Note: the PDK is modified. The flow below ran on IHP SG13G2 with a modified .lib file, in which the cells' delays, pin capacitances and power were randomly rescaled. The results are therefore not those of the original IHP SG13G2. The other PDK files (.lef, .gds, wire RC) are unchanged.

`config.mk`:
```
export PLATFORM = ihp-sg13g2
export DESIGN_NAME = mult_share_arbiter
export DESIGN_NICKNAME = d
export VERILOG_FILES = /design/src/rtl/mult_share_arbiter.sv
export SDC_FILE = /design/constraint.sdc
export NUM_CORES = 1
export LEC_CHECK = 0
export BUFFER_PORTS_ARGS = -buffer_cell sg13g2_buf_2
export CORE_MARGIN = 25
export CORE_UTILIZATION = 45
export CTS_BUF_LIST = sg13g2_buf_16
export CTS_CLUSTER_DIAMETER = 150
export DETAILED_ROUTE_END_ITERATION = 6
export GPL_TIMING_DRIVEN = 0
export HOLD_SLACK_MARGIN = 0.05
export LIB_FILES = /design/modified/sg13g2_stdcell_typ_1p20V_25C.lib
export PLACE_DENSITY_LB_ADDON = 0.12
export SYNTH_ARGS = -nofsm -noshare
export SYNTH_HDL_FRONTEND = slang
export SYNTH_SLANG_ARGS = --single-unit
```
`constraint.sdc`:
```
create_clock -name CLK -period 1.56 [get_ports CLK]
set_clock_uncertainty 0.15 [all_clocks]
set_input_delay 0 -clock CLK [delete_from_list [all_inputs] [get_ports CLK]]
set_output_delay 0 -clock CLK [all_outputs]
set_load 0.02 [all_outputs]
```
`src/rtl/mult_share_arbiter.sv`:
```
// -----------------------------------------------------------------------------
// mult_share_arbiter
//   Round-robin arbiter that lets N_REQ requesters share one pipelined 24x24
//   unsigned multiplier. At most one request is granted per cycle. The granted
//   operands are registered onto MULT_A/MULT_B. A requester tag travels down a
//   delay line that matches the multiplier latency, so every product comes back
//   labelled with the index of the requester that issued it. The block also
//   counts issued operations.
//
// Ports
//   CLK        in   single clock, rising edge
//   RST_N      in   synchronous reset, active low
//   ENABLE     in   1 = grants allowed, 0 = stop granting and drain in-flight ops
//   REQ_VALID  in   [N_REQ]     per-requester request valid
//   REQ_DATA   in   [N_REQ*48]  requester i operands at [48i+47:48i], A=[23:0], B=[47:24]
//   REQ_READY  out  [N_REQ]     one-hot grant, handshake on VALID & READY
//   MULT_A     out  [24]        registered operand A to multiplier
//   MULT_B     out  [24]        registered operand B to multiplier
//   MULT_P     in   [48]        product, valid MULT_LAT cycles after MULT_A/B
//   RESP_VALID out  1           single-cycle product valid pulse
//   RESP_ID    out  [ID_W]      requester index of the product on RESP_DATA
//   RESP_DATA  out  [48]        MULT_P passed through unchanged
//   BUSY       out  1           controller not idle
//   ISSUE_CNT  out  [32]        accepted requests since reset, wraps
// -----------------------------------------------------------------------------
module mult_share_arbiter #(
  parameter int N_REQ    = 4,
  parameter int ID_W     = 2,
  parameter int MULT_LAT = 4
) (
  input  logic                  CLK,
  input  logic                  RST_N,
  input  logic                  ENABLE,
  input  logic [N_REQ-1:0]      REQ_VALID,
  input  logic [N_REQ*48-1:0]   REQ_DATA,
  output logic [N_REQ-1:0]      REQ_READY,
  output logic [23:0]           MULT_A,
  output logic [23:0]           MULT_B,
  input  logic [47:0]           MULT_P,
  output logic                  RESP_VALID,
  output logic [ID_W-1:0]       RESP_ID,
  output logic [47:0]           RESP_DATA,
  output logic                  BUSY,
  output logic [31:0]           ISSUE_CNT
);

  localparam logic [1:0] ST_IDLE  = 2'd0;
  localparam logic [1:0] ST_RUN   = 2'd1;
  localparam logic [1:0] ST_DRAIN = 2'd2;

  logic [1:0]       state;
  logic [ID_W-1:0]  ptr;
  logic             grant_vld;
  logic [ID_W-1:0]  grant_id;
  logic [47:0]      sel_data;
  int               rr_idx;
  logic             in_flight;
  logic [31:0]      issue_cnt_q;

  // Tag delay line: entry 0 is written on the issue edge, entry MULT_LAT lines
  // up with the cycle in which MULT_P holds that operation's product.
  logic [MULT_LAT:0] tag_vld_p;
  logic [ID_W-1:0]   tag_id_p [MULT_LAT+1];

  // The response entry is excluded: the pipe counts as empty while the last
  // product is being presented, so DRAIN leaves on the following edge.
  assign in_flight = |tag_vld_p[MULT_LAT-1:0];

  // Grant: first valid requester at or after the pointer, scanning circularly.
  always_comb begin
    grant_vld = 1'b0;
    grant_id  = '0;
    rr_idx    = 0;
    REQ_READY = '0;
    if (RST_N && state == ST_RUN && ENABLE) begin
      for (int k = 0; k < N_REQ; k++) begin
        rr_idx = int'(ptr) + k;
        if (rr_idx >= N_REQ) rr_idx = rr_idx - N_REQ;
        if (!grant_vld && REQ_VALID[ID_W'(rr_idx)]) begin
          grant_vld = 1'b1;
          grant_id  = ID_W'(rr_idx);
        end
      end
      if (grant_vld) REQ_READY[grant_id] = 1'b1;
    end
  end

  assign sel_data = REQ_DATA[grant_id*48 +: 48];

  // Control: state machine and round-robin pointer.
  always_ff @(posedge CLK) begin
    if (!RST_N) begin
      state <= ST_IDLE;
      ptr   <= '0;
    end else begin
      if (grant_vld) begin
        ptr <= (int'(grant_id) == N_REQ - 1) ? '0 : grant_id + 1'b1;
      end
      case (state)
        ST_IDLE:  if (ENABLE) state <= ST_RUN;
        ST_RUN:   if (!ENABLE) state <= in_flight ? ST_DRAIN : ST_IDLE;
        ST_DRAIN: begin
          if (ENABLE)          state <= ST_RUN;
          else if (!in_flight) state <= ST_IDLE;
        end
        default:  state <= ST_IDLE;
      endcase
    end
  end

  // Issue stage (p0): operands to the multiplier, tag entry 0, issue counter.
  always_ff @(posedge CLK) begin
    if (!RST_N) begin
      MULT_A      <= '0;
      MULT_B      <= '0;
      issue_cnt_q <= '0;
    end else if (grant_vld) begin
      MULT_A      <= sel_data[23:0];
      MULT_B      <= sel_data[47:24];
      issue_cnt_q <= issue_cnt_q + 32'd1;
    end
  end

  // Tag pipeline p0 .. pMULT_LAT, matched to the multiplier latency.
  always_ff @(posedge CLK) begin
    if (!RST_N) begin
      tag_vld_p <= '0;
      for (int k = 0; k <= MULT_LAT; k++) tag_id_p[k] <= '0;
    end else begin
      tag_vld_p[0] <= grant_vld;
      tag_id_p[0]  <= grant_id;
      for (int k = 1; k <= MULT_LAT; k++) begin
        tag_vld_p[k] <= tag_vld_p[k-1];
        tag_id_p[k]  <= tag_id_p[k-1];
      end
    end
  end

  assign RESP_VALID = tag_vld_p[MULT_LAT];
  assign RESP_ID    = tag_id_p[MULT_LAT];
  assign RESP_DATA  = MULT_P;
  assign BUSY       = (state != ST_IDLE);
  assign ISSUE_CNT  = issue_cnt_q;

endmodule

```
`ihp-sg13g2_excerpts/config.mk`:
```
# From ihp-sg13g2/config.mk (excerpt)
# The design's config.mk overrides what is set with ?=.
export DONT_USE_CELLS += \
sg13g2_lgcp_1 \
sg13g2_sighold \
sg13g2_slgcp_1 \
sg13g2_dfrbp_2
export CORE_MARGIN ?= 17.5
export PLACE_DENSITY ?= 0.65
export MIN_ROUTING_LAYER    ?= Metal2
export MAX_ROUTING_LAYER    ?= Metal5
```
`ihp-sg13g2_excerpts/tech.lef`:
```
# From ihp-sg13g2/lef/sg13g2_tech.lef (excerpt)
LAYER Metal1
  TYPE ROUTING ;
  DIRECTION HORIZONTAL ;
  PITCH 0.42 ;
  WIDTH 0.16 ;
END Metal1
LAYER Metal2
  TYPE ROUTING ;
  DIRECTION VERTICAL ;
  PITCH 0.48 ;
  WIDTH 0.20 ;
END Metal2
LAYER Metal3
  TYPE ROUTING ;
  DIRECTION HORIZONTAL ;
  PITCH 0.42 ;
  WIDTH 0.20 ;
END Metal3
LAYER Metal4
  TYPE ROUTING ;
  DIRECTION VERTICAL ;
  PITCH 0.48 ;
  WIDTH 0.20 ;
END Metal4
LAYER Metal5
  TYPE ROUTING ;
  DIRECTION HORIZONTAL ;
  PITCH 0.42 ;
  WIDTH 0.20 ;
END Metal5
# From ihp-sg13g2/lef/sg13g2_stdcell.lef (excerpt)
SITE CoreSite
  CLASS CORE ;
  SIZE 0.48 BY 3.78 ;
END CoreSite
```
`ihp-sg13g2_excerpts/setRC.tcl`:
```
# From ihp-sg13g2/setRC.tcl (excerpt)
# Resistance in kohm and capacitance in pF, per um of wire. Final timing uses extracted values instead.
set_layer_rc -layer Metal2 -resistance 2.53519E-03 -capacitance 1.69121E-04
set_layer_rc -layer Metal3 -resistance 1.54329E-03 -capacitance 1.82832E-04
set_layer_rc -layer Metal4 -resistance 6.31424E-04 -capacitance 1.66454E-04
set_layer_rc -layer Metal5 -resistance 6.84051E-04 -capacitance 8.57431E-05
set_wire_rc -signal -resistance 2.07259E-03 -capacitance 1.73072E-04
set_wire_rc -clock -resistance 2.48603E-03 -capacitance 1.44812E-04
```
`ihp-sg13g2_excerpts/modified/cells.lib`:
```
/* modified .lib: these are not the original PDK's values */
/* An excerpt, not the whole library; the values are the modified ones that the flow read. It holds,
   for a selection of cell families, the type with the most total area after synthesis of run 1. It
   also covers part of the worst setup path after synthesis of run 1. Delay tables are given for
   some arcs of that path, cut to the rows and columns near its slews and loads. Where several
   tables fit an arc's edges, the slowest sets its delay; tables that set no delay on this path are
   left out. Further tables are examples, with their first few index points only. Everything else is
   left out. */
/* /design/modified/sg13g2_stdcell_typ_1p20V_25C.lib (modified) */
library (sg13g2_stdcell_typ_1p20V_25C) {
  delay_model : table_lookup;
  capacitive_load_unit (1,pf);
  leakage_power_unit : "1pW";
  time_unit : "1ns";
  voltage_unit : "1V";
  input_threshold_pct_fall : 50;
  input_threshold_pct_rise : 50;
  nom_voltage : 1.2;
  output_threshold_pct_fall : 50;
  output_threshold_pct_rise : 50;
  slew_lower_threshold_pct_fall : 20;
  slew_lower_threshold_pct_rise : 20;
  slew_upper_threshold_pct_fall : 80;
  slew_upper_threshold_pct_rise : 80;
  power_lut_template (POWER_7x7ds1) {
    variable_1 : input_transition_time;
    variable_2 : total_output_net_capacitance;
  }
  lu_table_template (TIMING_DELAY_7x7ds1) {
    variable_1 : input_net_transition;
    variable_2 : total_output_net_capacitance;
  }
  power_lut_template (passive_POWER_7x1ds1) {
    variable_1 : input_transition_time;
  }
  cell (sg13g2_a22oi_1) {
    area : 10.8486;
    cell_leakage_power : 245.791;
    pin (Y) {
      direction : "output";
      function : "!((A1*A2)+(B1*B2))";
      timing () {
        related_pin : "A1";
        timing_sense : negative_unate;
        timing_type : combinational;
        cell_rise (TIMING_DELAY_7x7ds1) {
          index_1 ("0.0186, 0.0966, 0.174");
          index_2 ("0.001, 0.0234, 0.039");
          values ( \
            "0.0448825, 0.154006, 0.228865", \
            "0.0680832, 0.18165, 0.256819", \
            "0.0818799, 0.204661, 0.280501" \
          );
        }
      }
    }
    pin (A1) {
      direction : "input";
      capacitance : 0.00381744;
      rise_capacitance : 0.0037891;
      fall_capacitance : 0.00384578;
    }
    pin (A2) {
      direction : "input";
      capacitance : 0.0038077;
      rise_capacitance : 0.00387088;
      fall_capacitance : 0.00374453;
    }
    pin (B1) {
      direction : "input";
      capacitance : 0.00373658;
      rise_capacitance : 0.00390531;
      fall_capacitance : 0.00356786;
    }
    pin (B2) {
      direction : "input";
      capacitance : 0.00370893;
      rise_capacitance : 0.00378691;
      fall_capacitance : 0.00363096;
    }
  }
  cell (sg13g2_and2_1) {
    area : 9.072;
    cell_leakage_power : 242.194;
    pin (X) {
      direction : "output";
      function : "(A*B)";
      timing () {
        related_pin : "A";
        timing_sense : positive_unate;
        timing_type : combinational;
        cell_rise (TIMING_DELAY_7x7ds1) {
          index_1 ("0.0186, 0.0966, 0.174");
          index_2 ("0.001, 0.0234");
          values ( \
            "0.053701, 0.109416", \
            "0.0797746, 0.136278", \
            "0.0968849, 0.154058" \
          );
        }
      }
    }
    pin (A) {
      direction : "input";
      capacitance : 0.00368671;
      rise_capacitance : 0.00368934;
      fall_capacitance : 0.00368407;
    }
    pin (B) {
      direction : "input";
      capacitance : 0.00367737;
      rise_capacitance : 0.00375477;
      fall_capacitance : 0.00359997;
    }
  }
  cell (sg13g2_buf_1) {
    area : 7.2576;
    cell_leakage_power : 103.698;
    pin (X) {
      direction : "output";
      function : "A";
      timing () {
        related_pin : "A";
        timing_sense : positive_unate;
        timing_type : combinational;
        cell_rise (TIMING_DELAY_7x7ds1) {
          index_1 ("0.0186, 0.0966, 0.174");
          index_2 ("0.001, 0.0234, 0.039");
          values ( \
            "0.0452278, 0.104937, 0.144591", \
            "0.0755066, 0.135797, 0.175516", \
            "0.0944471, 0.155409, 0.195052" \
          );
        }
      }
      internal_power () {
        related_pin : "A";
        rise_power (POWER_7x7ds1) {
          index_1 ("0.0186, 0.0966, 0.174");
          index_2 ("0.001, 0.0234");
          values ( \
            "0.00445725, 0.00477705", \
            "0.00424558, 0.00450771", \
            "0.00427521, 0.0044675" \
          );
        }
      }
    }
    pin (A) {
      direction : "input";
      capacitance : 0.00346299;
      rise_capacitance : 0.00350788;
      fall_capacitance : 0.0034181;
    }
  }
  cell (sg13g2_dfrbpq_1) {
    area : 48.9888;
    cell_leakage_power : 949.56;
    pin (Q) {
      direction : "output";
      function : "IQ";
      timing () {
        related_pin : "CLK";
        timing_sense : non_unate;
        timing_type : rising_edge;
        cell_rise (TIMING_DELAY_7x7ds1) {
          index_1 ("0.0186, 0.0966, 0.174");
          index_2 ("0.0234, 0.039");
          values ( \
            "0.188323, 0.225141", \
            "0.220747, 0.257664", \
            "0.242462, 0.27937" \
          );
        }
      }
    }
    pin (CLK) {
      direction : "input";
      capacitance : 0.00401604;
      rise_capacitance : 0.00430556;
      fall_capacitance : 0.00367826;
      internal_power () {
        rise_power (passive_POWER_7x1ds1) {
          index_1 ("0.0186, 0.0966");
          values ( \
            "0.0102735, 0.00991427" \
          );
        }
      }
    }
    pin (D) {
      direction : "input";
      capacitance : 0.00205845;
      rise_capacitance : 0.00204382;
      fall_capacitance : 0.00207309;
    }
    pin (RESET_B) {
      direction : "input";
      capacitance : 0.00737566;
      rise_capacitance : 0.00739006;
      fall_capacitance : 0.00736365;
    }
    ff (IQ,IQN) {
      clear : "RESET_B'";
      clocked_on : "CLK";
      next_state : "D";
    }
  }
  cell (sg13g2_inv_1) {
    area : 5.4432;
    cell_leakage_power : 68.6735;
    pin (Y) {
      direction : "output";
      function : "!(A)";
      timing () {
        related_pin : "A";
        timing_sense : negative_unate;
        timing_type : combinational;
        cell_rise (TIMING_DELAY_7x7ds1) {
          index_1 ("0.0186, 0.0966, 0.174");
          index_2 ("0.001, 0.0234");
          values ( \
            "0.0148066, 0.0611258", \
            "0.02868, 0.0917129", \
            "0.0356107, 0.115942" \
          );
        }
      }
    }
    pin (A) {
      direction : "input";
      capacitance : 0.00398576;
      rise_capacitance : 0.00405769;
      fall_capacitance : 0.00391384;
    }
  }
  cell (sg13g2_mux2_1) {
    area : 18.144;
    cell_leakage_power : 300.534;
    pin (X) {
      direction : "output";
      function : "(!S*A0)+(S*A1)";
      timing () {
        related_pin : "A0";
        timing_sense : positive_unate;
        timing_type : combinational;
        cell_rise (TIMING_DELAY_7x7ds1) {
          index_1 ("0.0186, 0.0966, 0.174");
          index_2 ("0.001, 0.0234");
          values ( \
            "0.043547, 0.0824729", \
            "0.0631221, 0.102231", \
            "0.0764428, 0.116044" \
          );
        }
      }
      internal_power () {
        related_pin : "S";
        rise_power (POWER_7x7ds1) {
          index_1 ("0.0186, 0.0966, 0.174");
          index_2 ("0.001, 0.0234");
          values ( \
            "0.008986, 0.0093628", \
            "0.00889558, 0.00925326", \
            "0.00886469, 0.00915228" \
          );
        }
      }
    }
    pin (A0) {
      direction : "input";
      capacitance : 0.00392058;
      rise_capacitance : 0.00398044;
      fall_capacitance : 0.00386069;
    }
    pin (A1) {
      direction : "input";
      capacitance : 0.0040673;
      rise_capacitance : 0.00412693;
      fall_capacitance : 0.00400767;
    }
    pin (S) {
      direction : "input";
      capacitance : 0.00712094;
      rise_capacitance : 0.00718619;
      fall_capacitance : 0.00705568;
    }
  }
  cell (sg13g2_nand2_1) {
    area : 7.2576;
    cell_leakage_power : 142.992;
    pin (Y) {
      direction : "output";
      function : "!(A*B)";
    }
    pin (A) {
      direction : "input";
      capacitance : 0.0031168;
      rise_capacitance : 0.00316185;
      fall_capacitance : 0.00307176;
    }
    pin (B) {
      direction : "input";
      capacitance : 0.00321637;
      rise_capacitance : 0.00334371;
      fall_capacitance : 0.00308902;
    }
  }
  cell (sg13g2_nand4_1) {
    area : 10.8864;
    pin (Y) {
      direction : "output";
      function : "!(A*B*C*D)";
      timing () {
        related_pin : "D";
        timing_sense : negative_unate;
        timing_type : combinational;
        cell_fall (TIMING_DELAY_7x7ds1) {
          index_1 ("0.0186, 0.0966, 0.174");
          index_2 ("0.001, 0.0234");
          values ( \
            "0.0555807, 0.174796", \
            "0.072892, 0.19429", \
            "0.084755, 0.210002" \
          );
        }
      }
    }
    pin (A) {
      direction : "input";
      capacitance : 0.00310071;
      rise_capacitance : 0.00313467;
      fall_capacitance : 0.00306675;
    }
    pin (B) {
      direction : "input";
      capacitance : 0.00325117;
      rise_capacitance : 0.00335554;
      fall_capacitance : 0.00314679;
    }
    pin (C) {
      direction : "input";
      capacitance : 0.0032714;
      rise_capacitance : 0.00338949;
      fall_capacitance : 0.0031533;
    }
    pin (D) {
      direction : "input";
      capacitance : 0.00323929;
      rise_capacitance : 0.00337097;
      fall_capacitance : 0.00310761;
    }
  }
  cell (sg13g2_nor2_1) {
    area : 7.2576;
    cell_leakage_power : 113.605;
    pin (Y) {
      direction : "output";
      function : "!(A+B)";
    }
    pin (A) {
      direction : "input";
      capacitance : 0.00422655;
      rise_capacitance : 0.00418693;
      fall_capacitance : 0.00426616;
    }
    pin (B) {
      direction : "input";
      capacitance : 0.00405749;
      rise_capacitance : 0.00415995;
      fall_capacitance : 0.00395502;
    }
  }
  cell (sg13g2_nor4_1) {
    area : 10.8864;
    pin (Y) {
      direction : "output";
      function : "!(A+B+C+D)";
      timing () {
        related_pin : "C";
        timing_sense : negative_unate;
        timing_type : combinational;
        cell_rise (TIMING_DELAY_7x7ds1) {
          index_1 ("0.0186, 0.0966, 0.174, 0.3294");
          index_2 ("0.001, 0.0234, 0.039");
          values ( \
            "0.0947025, 0.353612, 0.531424", \
            "0.117919, 0.378675, 0.557104", \
            "0.134391, 0.402422, 0.580989", \
            "0.158365, 0.450316, 0.630655" \
          );
        }
      }
    }
    pin (A) {
      direction : "input";
      capacitance : 0.00415158;
      rise_capacitance : 0.00410384;
      fall_capacitance : 0.00419932;
    }
    pin (B) {
      direction : "input";
      capacitance : 0.00417417;
      rise_capacitance : 0.00416148;
      fall_capacitance : 0.00418685;
    }
    pin (C) {
      direction : "input";
      capacitance : 0.00413154;
      rise_capacitance : 0.00415078;
      fall_capacitance : 0.00411229;
    }
    pin (D) {
      direction : "input";
      capacitance : 0.0039373;
      rise_capacitance : 0.004065;
      fall_capacitance : 0.00380961;
    }
  }
  cell (sg13g2_o21ai_1) {
    area : 9.072;
    cell_leakage_power : 129.173;
    pin (Y) {
      direction : "output";
      function : "!((A1+A2)*B1)";
      timing () {
        related_pin : "A1";
        timing_sense : negative_unate;
        timing_type : combinational;
        cell_rise (TIMING_DELAY_7x7ds1) {
          index_1 ("0.0186, 0.0966, 0.174");
          index_2 ("0.001, 0.0234, 0.039");
          values ( \
            "0.0360944, 0.120759, 0.178731", \
            "0.0514881, 0.138257, 0.196383", \
            "0.0614974, 0.153233, 0.211571" \
          );
        }
      }
    }
    pin (A1) {
      direction : "input";
      capacitance : 0.00502361;
      rise_capacitance : 0.00516163;
      fall_capacitance : 0.00488559;
    }
    pin (A2) {
      direction : "input";
      capacitance : 0.00497749;
      rise_capacitance : 0.00525603;
      fall_capacitance : 0.00469895;
    }
    pin (B1) {
      direction : "input";
      capacitance : 0.00478235;
      rise_capacitance : 0.00491643;
      fall_capacitance : 0.00464826;
    }
  }
  cell (sg13g2_or2_1) {
    area : 9.072;
    cell_leakage_power : 155.108;
    pin (X) {
      direction : "output";
      function : "(A+B)";
      timing () {
        related_pin : "A";
        timing_sense : positive_unate;
        timing_type : combinational;
        cell_rise (TIMING_DELAY_7x7ds1) {
          index_1 ("0.0186, 0.0966");
          index_2 ("0.001, 0.0234");
          values ( \
            "0.037202, 0.0807451", \
            "0.0617301, 0.105618" \
          );
        }
      }
    }
    pin (A) {
      direction : "input";
      capacitance : 0.00311063;
      rise_capacitance : 0.00309872;
      fall_capacitance : 0.00312252;
    }
    pin (B) {
      direction : "input";
      capacitance : 0.00289437;
      rise_capacitance : 0.00295969;
      fall_capacitance : 0.00282904;
    }
  }
  cell (sg13g2_tiehi) {
    area : 7.2576;
    cell_leakage_power : 80.1312;
    pin (L_HI) {
      direction : "output";
      function : "1";
    }
  }
  cell (sg13g2_xnor2_1) {
    area : 14.5152;
    cell_leakage_power : 284.36;
    pin (Y) {
      direction : "output";
      function : "!(A^B)";
      timing () {
        related_pin : "B";
        timing_sense : positive_unate;
        timing_type : combinational;
        when : "A";
        cell_rise (TIMING_DELAY_7x7ds1) {
          index_1 ("0.0966, 0.174");
          index_2 ("0.001, 0.0234, 0.039");
          values ( \
            "0.0782582, 0.131556, 0.165257", \
            "0.0949096, 0.148905, 0.182767" \
          );
        }
      }
    }
    pin (A) {
      direction : "input";
      capacitance : 0.00612775;
      rise_capacitance : 0.00616393;
      fall_capacitance : 0.00609157;
    }
    pin (B) {
      direction : "input";
      capacitance : 0.00554626;
      rise_capacitance : 0.00556947;
      fall_capacitance : 0.00552304;
    }
  }
}
```
# results with the modified .lib
## Cells and area after synthesis of run 1, for the excerpt's cell types

Instances and area:

| cell | count | total area (µm²) |
|---|---|---|
| dfrbpq_1 | 99 | 4849.9 |
| mux2_1 | 97 | 1760.0 |
| buf_1 | 75 | 544.3 |
| a22oi_1 | 49 | 531.6 |
| nand2_1 | 62 | 450.0 |
| xnor2_1 | 24 | 348.4 |
| nor2_1 | 45 | 326.6 |
| and2_1 | 19 | 172.4 |
| nor4_1 | 11 | 119.8 |
| inv_1 | 14 | 76.2 |
| nand4_1 | 7 | 76.2 |
| o21ai_1 | 4 | 36.3 |
| or2_1 | 2 | 18.1 |
| tiehi | 1 | 7.3 |
| other types (16) | 106 | 1075.9 |
| total | 615 | 10392.8 |

## Worst setup path after synthesis of run 1, arc by arc

Ideal clock, no wire load.

| launch | value |
|---|---|
| kind | register to register |
| launch clock arrival | 0.0000 ns |

Arc by arc:

| cell | arc | edges | slew at the input (ns) | fanout | load (pF) | arc delay (ns) |
|---|---|---|---|---|---|---|
| dfrbpq_1 | CLK -> Q | rise -> rise | 0.0000 | 5 | 0.0359 | 0.2100 |
| nand4_1 | C -> Y | rise -> fall | 0.1301 | 3 | 0.0120 | 0.1365 |
| nor4_1 | C -> Y | fall -> rise | 0.1182 | 1 | 0.0034 | 0.1503 |
| nand4_1 | D -> Y | rise -> fall | 0.1235 | 4 | 0.0214 | 0.1888 |
| nor4_2 | B -> Y | fall -> rise | 0.1796 | 2 | 0.0089 | 0.1918 |
| xnor2_1 | B -> Y | rise -> rise | 0.1410 | 1 | 0.0042 | 0.0954 |
| nor2_1 | B -> Y | rise -> fall | 0.0656 | 1 | 0.0021 | 0.0368 |

| at the end point | value |
|---|---|
| arrival | 1.0096 ns |
| data required time | 1.3031 ns |
| path slack | 0.2934 ns |

# results with the modified .lib
==> summary.md, run 1 <==
| Metric | Value |
|---|---|
| Vias in the first global route | `7841` |
| Max-Cap Viols | `0` |
| Row cnt | `39` |
| Drt first-iter violations | `1001` |
| Worst-skew pair later-pin latency | `0.24 ns` |
| Die height | `202 µm` |
| Register Area | `4860 µm²` |
| Mapped cell area | `10400 µm²` |
| Avg Cell Area, Syn | `16.9 µm²` |
| CTS Buf Count | `17` |
| Fin. Hold Viols | `0` |
| RSZ-0062 raised after global routing | `yes` |
| Ys Warns | `2` |
| # H-tree levels | `4` |
| Simple-gate share of the synthesized area | `13.9%` |
| Initial core utilization | `46.6%` |
| Placed inst area | `14400 µm²` |
| Final ANT Viol Nets | `0` |
| Placer congestion estimate | `0.674` |
| Layout filler cell count | `573` |
| Max VDD drop | `6.62 mV` |
| Seq/Total Area, Yosys | `46.7%` |
| Finished Core Util | `88.8%` |
| CTS tree | `done` |
| Critical Path Fanout Max | `8` |
| Tap cells | `0` |
| P&R area growth vs syn | `90.5%` |
| Leak Pwr | `488 nW` |
| Synth top area cells | `dfrbpq_1 47%, mux2_1 17%, buf_1 5.2%` |
| Root Driver | `buf_16` |
| Min Hold Slack | `0.0702 ns` |
| Fmax | `0.611 GHz` |
| Clock Sink Count | `99` |
| Routed wire length | `53400 µm` |
| Slew Limit Headroom | `86.9%` |
| Fin crit period | `1.64 ns` |
| Setup-failing EPs final | `21` |
| Ports | `383` |
| Cell Pwr Density | `343 nW/µm²` |
| Measured slew at the worst slew-check pin | `0.329 ns` |
| Area leader, netlist | `dfrbpq_1` |
| Final net count | `1623` |
| HPWL after DPL | `29000 µm` |
| DRC errors left | `0` |
| Most common cell after layout, fill and taps aside | `buf_2` |
| Initial antenna violation count | `1` |
| Worst-path clk slew | `0.03 ns` |
| Multi-input logic area | `4800 µm²` |
| Compound-Gate Fraction of Synth Area | `10.2%` |
| Die X | `202 µm` |
| First-pass GRT wire length | `68100 µm` |
| Max-fanout violation count | `1` |
| Post-Synthesis Cells | `615` |
| DRT Pass-1 Iters | `5` |
| CP required | `1.52 ns` |
| Grt ovf | `0` |
| Most frequent cells in the layout | `348 x buf_2, 246 x dlygate4sd3_1, 124 x buf_1` |
| Via-to-Cell Ratio | `5.99` |
| Startpoint types | `register` |
| Placed insts | `1086` |
| Buffers on Ports | `334` |
| Combinational family with the most area after synthesis | `multiplexers` |
| Core box area | `22300 µm²` |
| Crit path DAT | `1.60 ns` |
| Failing checks | `max-fanout violations, negative setup slack` |
| Fin cells | `1388` |
| TNS Setup | `-0.776 ns` |
| Slew Viols, Final | `0` |
| XOR/XNOR Fraction of Synth Area | `4.47%` |
| Final non-filler cell area | `19800 µm²` |
| Seq cells post-synth | `99` |
| Share of layout cells above drive strength 1 | `28.8%` |
| Status | `finished, violations left` |
| Tightest Hold Check Type | `register to register` |
| Worst setup EP type | `register` |
| Vias | `8318` |
| Largest net degree at the start of global routing | `17` |
| Avg WL per Cell | `38.5 µm` |
| Die area | `40800 µm²` |
| Mux share of post-synthesis cell area | `16.9%` |
| Clock buffer depth | `2` |
| Share of the synthesized area in the top cell type | `46.7%` |
| Tot GR Track Use | `15.3%` |
| Tcrit/Tclk final | `105%` |
| Critical path class | `register to register` |
| Post-synth cell types | `30` |
| Final setup margin | `-0.0773 ns` |
## routing by layer
metal	wire length, µm	track usage, %
Metal5	92	0
Metal2	25700	38.9
Metal3	21000	21.9
Metal4	6660	2.52
## cell families (layout without fill, tap and decap cells)
family	after synthesis	count (layout)
AOI/OAI and AO/OA	106	106
xor gates and xnor gates	32	32
buffers and inverters	107	781
DFF	99	99
muxes	97	97
other	1	100
and+or+nand+nor	173	173
## what timing repair did
action                                  in CTS  in global routing
hold endpoints to repair                   115                 20
gates resized for setup                     32                 24
pin swaps                                    2                 11
setup buffers                               16                 13
endpoints found under the setup margin      71                 53
hold buffers                               227                 20
## where the power goes
group	internal [W]	switching [W]
combinational	0.000596	0.000559
sequential	0.00325	0.0000238
clock	0.00125	0.00111
total	0.00509	0.00169
## worst paths after layout
path                        startpoint                         to  slack, ns  depth (start not counted)
min reg2reg  tag_id_p[0][6]$_SDFF_PN0_  tag_id_p[0][8]$_SDFF_PN0_       0.07                          1
max reg2reg        ptr[1]$_SDFFE_PN0P_     MULT_A[6]$_SDFFE_PN0P_      -0.08                         10
max                ptr[1]$_SDFFE_PN0P_     MULT_A[6]$_SDFFE_PN0P_      -0.08                         10
min          tag_id_p[0][6]$_SDFF_PN0_  tag_id_p[0][8]$_SDFF_PN0_       0.07                          1
## synth_stat cells, drive strengths merged
cell	n
a22oi	49
nor2	46
tiehi	1
and3	2
nand4	7
and2	19
nand3	8
nor2b	2
and4	3
or2	2
o21ai	4
buf	92
xor2	8
xnor2	24
or3	1
a221oi	2
dfrbpq	99
nor3	7
a21oi	51
nand2b	2
nor4	12
mux2	97
nand2	62
inv	15
## through the flow
step / setup WS [ns] / power, W
final: -0.0773 / 0.00678
after global routing: -0.101 / 0.00692
after CTS: -0.00742 / 0.00659
after detailed placement: -0.403 / 0.00397
after global placement: 0.123 / 0.00394
after floorplan: 0.293 / 0.00366
## flip-flops by register name, summed over array words and instances, names as in the netlist
| register | cells |
|---|---|
| ISSUE_CNT | 32 |
| MULT_B | 24 |
| tag_id_p | 10 |
| tag_vld_p | 5 |
| MULT_A | 24 |
| ptr | 2 |
| state | 2 |
## area by class of cell
class                      count  share of cell area [%]
antenna                        1                  0.0275
clock inverter                13                   0.357
clock buffer                  17                    3.90
sequential                    99                    24.5
tie                           99                    3.63
inverter                      15                   0.440
buffer                        91                    3.93
timing repair buffer         645                    39.0
multi-input combinational    408                    24.2
## critical path, cell delays in order, from the launching register on
cell	delay [ns]
dfrbpq_2	0.19
nand2_1	0.04
a221oi_1	0.22
nor3_2	0.11
buf_4	0.11
nor2_2	0.12
buf_2	0.14
buf_8	0.08
buf_1	0.18
nand2_1	0.08
a21oi_1	0.10
(Power assumes the default switching activity.)
==> run 2: changes to the inputs <==
--- a/config.mk
+++ b/config.mk
@@ -5,6 +5,7 @@
 export SDC_FILE = /design/constraint.sdc
 export NUM_CORES = 1
 export LEC_CHECK = 0
+export ABC_AREA = 1
 export BUFFER_PORTS_ARGS = -buffer_cell sg13g2_buf_2
 export CORE_MARGIN = 25
 export CORE_UTILIZATION = 45
# results with the modified .lib
==> summary.md, run 2 <==
| Metric | Value |
|---|---|
| Core box area | `24300 µm²` |
| Max-fanout violation count | `1` |
| Vias in the first global route | `8851` |
| Most frequent cells in the layout | `345 x buf_2, 252 x dlygate4sd3_1, 181 x nand3_1` |
| Clock Sink Count | `99` |
| Die height | `207 µm` |
| Critical path class | `register to register` |
| CTS tree | `done` |
| Die X | `207 µm` |
| Measured slew at the worst slew-check pin | `0.245 ns` |
| # H-tree levels | `4` |
| Startpoint types | `register` |
| Diodes inserted | `0` |
| Final setup margin | `-0.151 ns` |
| Tot GR Track Use | `16.0%` |
| Max FFs per register | `32` |
| Worst-path clk slew | `0.03 ns` |
| Metal2 Use GR | `41.2%` |
| Top-count cell post-synth | `nand3_1` |
| Fin. Hold Viols | `0` |
| Metal3 Resource Use GR | `20.9%` |
| Mapped cell area | `11100 µm²` |
| Cell Pwr Density | `321 nW/µm²` |
| Row cnt | `41` |
| HPWL after DPL | `31400 µm` |
| DRT Pass-1 Iters | `4` |
| Buffers on Ports | `333` |
| Final net count | `1873` |
| R2r worst-path depth | `21` |
| Synth top area cells | `dfrbpq_1 44%, nand3_1 15%, nand2b_1 14%` |
| Initial core utilization | `45.8%` |
| Ys Warns | `2` |
| Slew Viols, Final | `0` |
| First-pass GRT wire length | `73600 µm` |
| Placed inst area | `15200 µm²` |
| Fin crit period | `1.71 ns` |
| Worst hold path depth | `2` |
| Via-to-Cell Ratio | `6.05` |
| Ports | `383` |
| Tap cells | `0` |
| Seq/Total Area, Yosys | `43.7%` |
| Final ANT Viol Nets | `0` |
| Largest net degree at the start of global routing | `17` |
| Share of the synthesized area in the top cell type | `43.7%` |
| Critical Path Fanout Max | `8` |
| Finished Core Util | `87.3%` |
| Root Driver | `buf_16` |
| Setup WS pre-CTS | `-0.586 ns` |
| Die area | `42900 µm²` |
| Avg Cell Area, Syn | `13.0 µm²` |
| Routed wire length | `59600 µm` |
| Share of layout cells above drive strength 1 | `25.8%` |
| Max VDD drop | `8.07 mV` |
| TNS Setup | `-3.50 ns` |
| Worst-skew pair later-pin latency | `0.24 ns` |
| Initial antenna violation count | `0` |
| Slew Limit Headroom | `90.2%` |
| Fmax | `0.585 GHz` |
| Worst setup EP type | `register` |
| Most common cell after layout, fill and taps aside | `buf_2` |
| Failing checks | `max-fanout violations, negative setup slack` |
| Placer congestion estimate | `0.634` |
| Setup-failing EPs final | `48` |
| Synth Flop Type | `dfrbpq_1` |
| Post-Synthesis Cells | `857` |
| DRC errors left | `0` |
| P&R area growth vs syn | `90.6%` |
| Clock buffer depth | `2` |
| Leak Pwr | `585 nW` |
| CTS Buf Count | `17` |
| Grt ovf | `0` |
| GR Util Metal4 | `4.52%` |
| Drt first-iter violations | `1433` |
| Max-Cap Viols | `0` |
| Avg WL per Cell | `36.4 µm` |
| Global route hottest layer | `Metal2` |
| RSZ-0062 raised after global routing | `yes` |
| Status | `finished, violations left` |
| Crit path DAT | `1.68 ns` |
| Post-synth cell types | `23` |
| Seq cells post-synth | `99` |
| Commonest cells post-synth | `181 x nand3_1, 169 x nand2b_1, 140 x inv_1` |
| Vias | `9911` |
| Final non-filler cell area | `21200 µm²` |
| CP required | `1.53 ns` |
| Area leader, netlist | `dfrbpq_1` |
| Tcrit/Tclk final | `110%` |
| Tightest Hold Check Type | `register to register` |
-- run 2: routing by layer --
layer	part of all wire (%)	wire length, µm
Metal5	0.40	240
Metal2	45	27000
Metal4	19	11100
Metal3	36	21200
-- run 2: kinds of logic (layout without fill, tap and decap cells) --
kind of cell	count (synthesis)	count (layout)	synth area share [%]
xor+xnor	1	1	0.131
other cells	1	99	0.0653
compound gates	60	60	5.70
buf+inv	243	925	14.4
simple gates	453	453	36.0
flops	99	99	43.7
-- run 2: area by class of cell --
cell class,instances,area (µm²)
plain buffers,97,1050
clock buffers,17,771
clock inverters,13,70.8
fillers,665,3080
inverters,143,795
multi-input cells,514,4690
flip-flops and latches,99,4850
tie cells,99,719
repair buffers,655,8230
-- run 2: power by group --
group | internal (W) | total, W | switching, W
Sequential | 0.00326 | 0.00328 | 0.0000253
Clock | 0.00125 | 0.00238 | 0.00113
Combinational | 0.000570 | 0.00114 | 0.000569
-- run 2: path summary, 6_finish.rpt --
path,from,slack [ns],endpoint
setup / recovery,ptr[0]$_SDFFE_PN0P_,-0.15,MULT_B[13]$_SDFFE_PN0P_
hold / removal,tag_id_p[0][6]$_SDFF_PN0_,0.06,tag_id_p[0][8]$_SDFF_PN0_
setup reg to reg,ptr[0]$_SDFFE_PN0P_,-0.15,MULT_B[13]$_SDFFE_PN0P_
hold reg to reg,tag_id_p[0][6]$_SDFF_PN0_,0.06,tag_id_p[0][8]$_SDFF_PN0_
-- run 2: repair_timing --
action                     in CTS  in global routing
pin swaps                       4                 28
setup endpoints to repair      57                 58
hold endpoints to repair      123                  1
gates resized for setup        53                 73
hold buffers                  251                  1
setup buffers                   4                 21
-- run 2: stage by stage --
stage	std cells	hold slack [ns]	power, W
2_1_floorplan	955	-0.0851	0.00365
3_3_place_gp	1288	-0.0162	0.00391
6_report	1637	0.0561	0.00680
3_5_place_dp	1332	-0.0161	0.00394
5_1_grt	1637	0.0614	0.00695
4_1_cts	1616	0.0509	0.00660
-- run 2: critical path, stage by stage, from the launching register on --
cell and delay (ns):
dfrbpq_2 0.18, inv_2 0.06, nand2_1 0.05, nand2_1 0.04, nand2b_1 0.06, nand2_2 0.05
inv_2 0.03, nand3_1 0.07, nand2b_1 0.07, nand3_1 0.05, nand2_2 0.05, buf_8 0.08
nor2_2 0.09, buf_8 0.10, buf_16 0.07, buf_16 0.07, buf_16 0.06, buf_1 0.06
a22oi_1 0.05, nand3_1 0.03, nand3_1 0.07, inv_1 0.06
==> run 3: changes to the inputs <==
==> constraint.sdc (replaced) <==
create_clock -name CLK -period 1.56 [get_ports CLK]
set_clock_uncertainty 0.15 [all_clocks]
set_input_delay 0 -clock CLK [delete_from_list [all_inputs] [get_ports CLK]]
set_output_delay 0 -clock CLK [all_outputs]
set_load 0.005 [all_outputs]
# results with the modified .lib
==> summary.md, run 3 (synthesized netlist as in run 2, its figures left out) <==
| Metric | Value |
|---|---|
| Status | `finished, violations left` |
| Failing checks | `max-fanout violations, negative setup slack` |
| CP dominant cell by count | `nand3_1` |
| Largest net degree at the start of global routing | `17` |
| Fin. Hold Viols | `0` |
| Placer congestion estimate | `0.634` |
| CTS Buf Count | `17` |
| WL Metal3 | `21500 µm` |
| Routed wire length | `59100 µm` |
| DRC errors left | `0` |
| First-pass GRT wire length | `73300 µm` |
| Grt ovf | `0` |
| Core box area | `24300 µm²` |
| Placed inst area | `15200 µm²` |
| Leak Pwr | `579 nW` |
| Clock Sink Count | `99` |
| CP peak stage delay | `0.18 ns` |
| CP cell instances | `xnor2_1, or2_1, nand2_2, inv_2, nand3_1, nand2b_1, nand3_1, nand2_2, buf_8, nor2_2, buf_8, buf_16, buf_8, buf_16, a22oi_1, nand3_1, nand3_1, inv_1` |
| Slew Viols, Final | `0` |
| Reg2reg setup slack | `-0.16 ns` |
| Tap cells | `0` |
| Critical Path Fanout Max | `8` |
| RSZ-0062 raised after global routing | `yes` |
| Avg WL per Cell | `36.0 µm` |
| Drt first-iter violations | `1373` |
| Tightest Hold Check Type | `register to register` |
| Vias in the first global route | `8892` |
| Metal4 wire len | `11100 µm` |
| Root Driver | `buf_16` |
| Max VDD drop | `12.7 mV` |
| Metal2 wire length | `26300 µm` |
| Ports | `383` |
| CTS tree | `done` |
| P&R area growth vs syn | `91.8%` |
| Most frequent cells in the layout | `344 x buf_2, 252 x dlygate4sd3_1, 181 x nand3_1` |
| Slew Limit Headroom | `89.0%` |
| Cell Pwr Density | `316 nW/µm²` |
| Setup-failing EPs final | `42` |
| Worst-path clk slew | `0.03 ns` |
| Vias | `9885` |
| Slowest stage cell on the critical path | `dfrbpq_2` |
| Fmax | `0.582 GHz` |
| Tcrit/Tclk final | `110%` |
| Final non-filler cell area | `21300 µm²` |
| Critical path class | `register to register` |
| Row cnt | `41` |
| Startpoint types | `register` |
| Die height | `207 µm` |
| Crit path DAT | `1.71 ns` |
| Worst setup EP type | `register` |
| Worst-skew pair later-pin latency | `0.24 ns` |
| Clock buffer depth | `2` |
| Share of layout cells above drive strength 1 | `25.7%` |
| Via-to-Cell Ratio | `6.02` |
| Measured slew at the worst slew-check pin | `0.276 ns` |
| Hold Startpoint | `tag_id_p[0][4]$_SDFF_PN0_` |
| TNS Setup | `-3.42 ns` |
| Final net count | `1878` |
| DRT Pass-1 Iters | `5` |
| Most common cell after layout, fill and taps aside | `buf_2` |
| Fin crit period | `1.72 ns` |
| CP required | `1.55 ns` |
| Max-Cap Viols | `0` |
| Initial antenna violation count | `0` |
| Final ANT Viol Nets | `0` |
| Final setup margin | `-0.157 ns` |
| Crit path from | `ptr[1]$_SDFFE_PN0P_` |
| Max FFs per register | `32` |
| Buffers on Ports | `333` |
| HPWL after DPL | `31400 µm` |
| # H-tree levels | `4` |
| Tot GR Track Use | `15.9%` |
| Die area | `42900 µm²` |
| Initial core utilization | `45.8%` |
| Max-fanout violation count | `1` |
| Die X | `207 µm` |
| Finished Core Util | `87.9%` |
| Crit Reg-Reg Startpoint | `ptr[1]$_SDFFE_PN0P_` |
| Diodes inserted | `0` |
==> run 3: changes by cell type in the layout (fill, tap and decap cells not counted) <==
| cell | previous run | this run |
|---|---|---|
| buf_1 | 113 | 118 |
| buf_16 | 30 | 33 |
| buf_2 | 345 | 344 |
| buf_4 | 7 | 5 |
| inv_4 | 1 | 0 |
| inv_8 | 0 | 1 |
| nand2_1 | 66 | 67 |
| nand2_2 | 6 | 5 |
==> run 3: routing by layer <==
layer	global-route usage, %	up-vias	share of wire [%]
Metal2	40.4	4511	44
Metal5	0	-	0.41
Metal1	-	4232	-
Metal4	4.49	46	19
Metal3	21.2	1096	36
==> run 3: path summary, 6_finish.rpt <==
check                                    to  cells past startpoint
hold reg to reg   tag_id_p[0][6]$_SDFF_PN0_                      2
setup / recovery    MULT_A[14]$_SDFFE_PN0P_                     18
hold / removal    tag_id_p[0][6]$_SDFF_PN0_                      2
setup reg to reg    MULT_A[14]$_SDFFE_PN0P_                     18
==> run 3: layout make-up <==
cell class	count	area, µm²
repair buffers	660	8300
flip-flops and latches	99	4850
multi-input cells	514	4680
fillers	635	2940
plain buffers	97	1110
inverters	143	802
clock buffers	17	771
tie cells	99	719
clock inverters	13	70.8
==> run 3: report_power, final <==
part           internal (W)  switching, W  total (W)
Clock               0.00125       0.00111    0.00236
Combinational      0.000573      0.000511    0.00108
Sequential          0.00326     0.0000260    0.00328
==> run 3: worst max-delay path: cells and delay by family, from the launching register on <==
kind,cells,cell delay (ns)
XOR/XNOR,1,0.12
AO/OA/AOI/OAI,1,0.08
flip-flops,1,0.18
AND/OR/NAND/NOR,9,0.61
buffers and inverters,7,0.49
==> run 3: what timing repair did <==
| item | CTS | global route |
|---|---|---|
| pin swaps | 5 | 27 |
| endpoints found under the hold margin | 123 | 1 |
| setup endpoints to repair | 57 | 58 |
| setup buffers | 4 | 26 |
| hold buffers | 251 | 1 |
| gates resized for setup | 51 | 83 |
==> run 3: per-stage QoR <==
stage / hold slack (ns) / setup slack, ns / instances / power, W
finish: 0.0562 / -0.157 / 1642 / 0.00673
detailed placement: -0.0371 / -0.586 / 1332 / 0.00388
CTS: 0.0509 / -0.0115 / 1615 / 0.00654
global route: 0.0609 / -0.249 / 1642 / 0.00689
global placement: -0.0373 / -0.136 / 1288 / 0.00385
floorplan: -0.101 / 0.131 / 955 / 0.00359
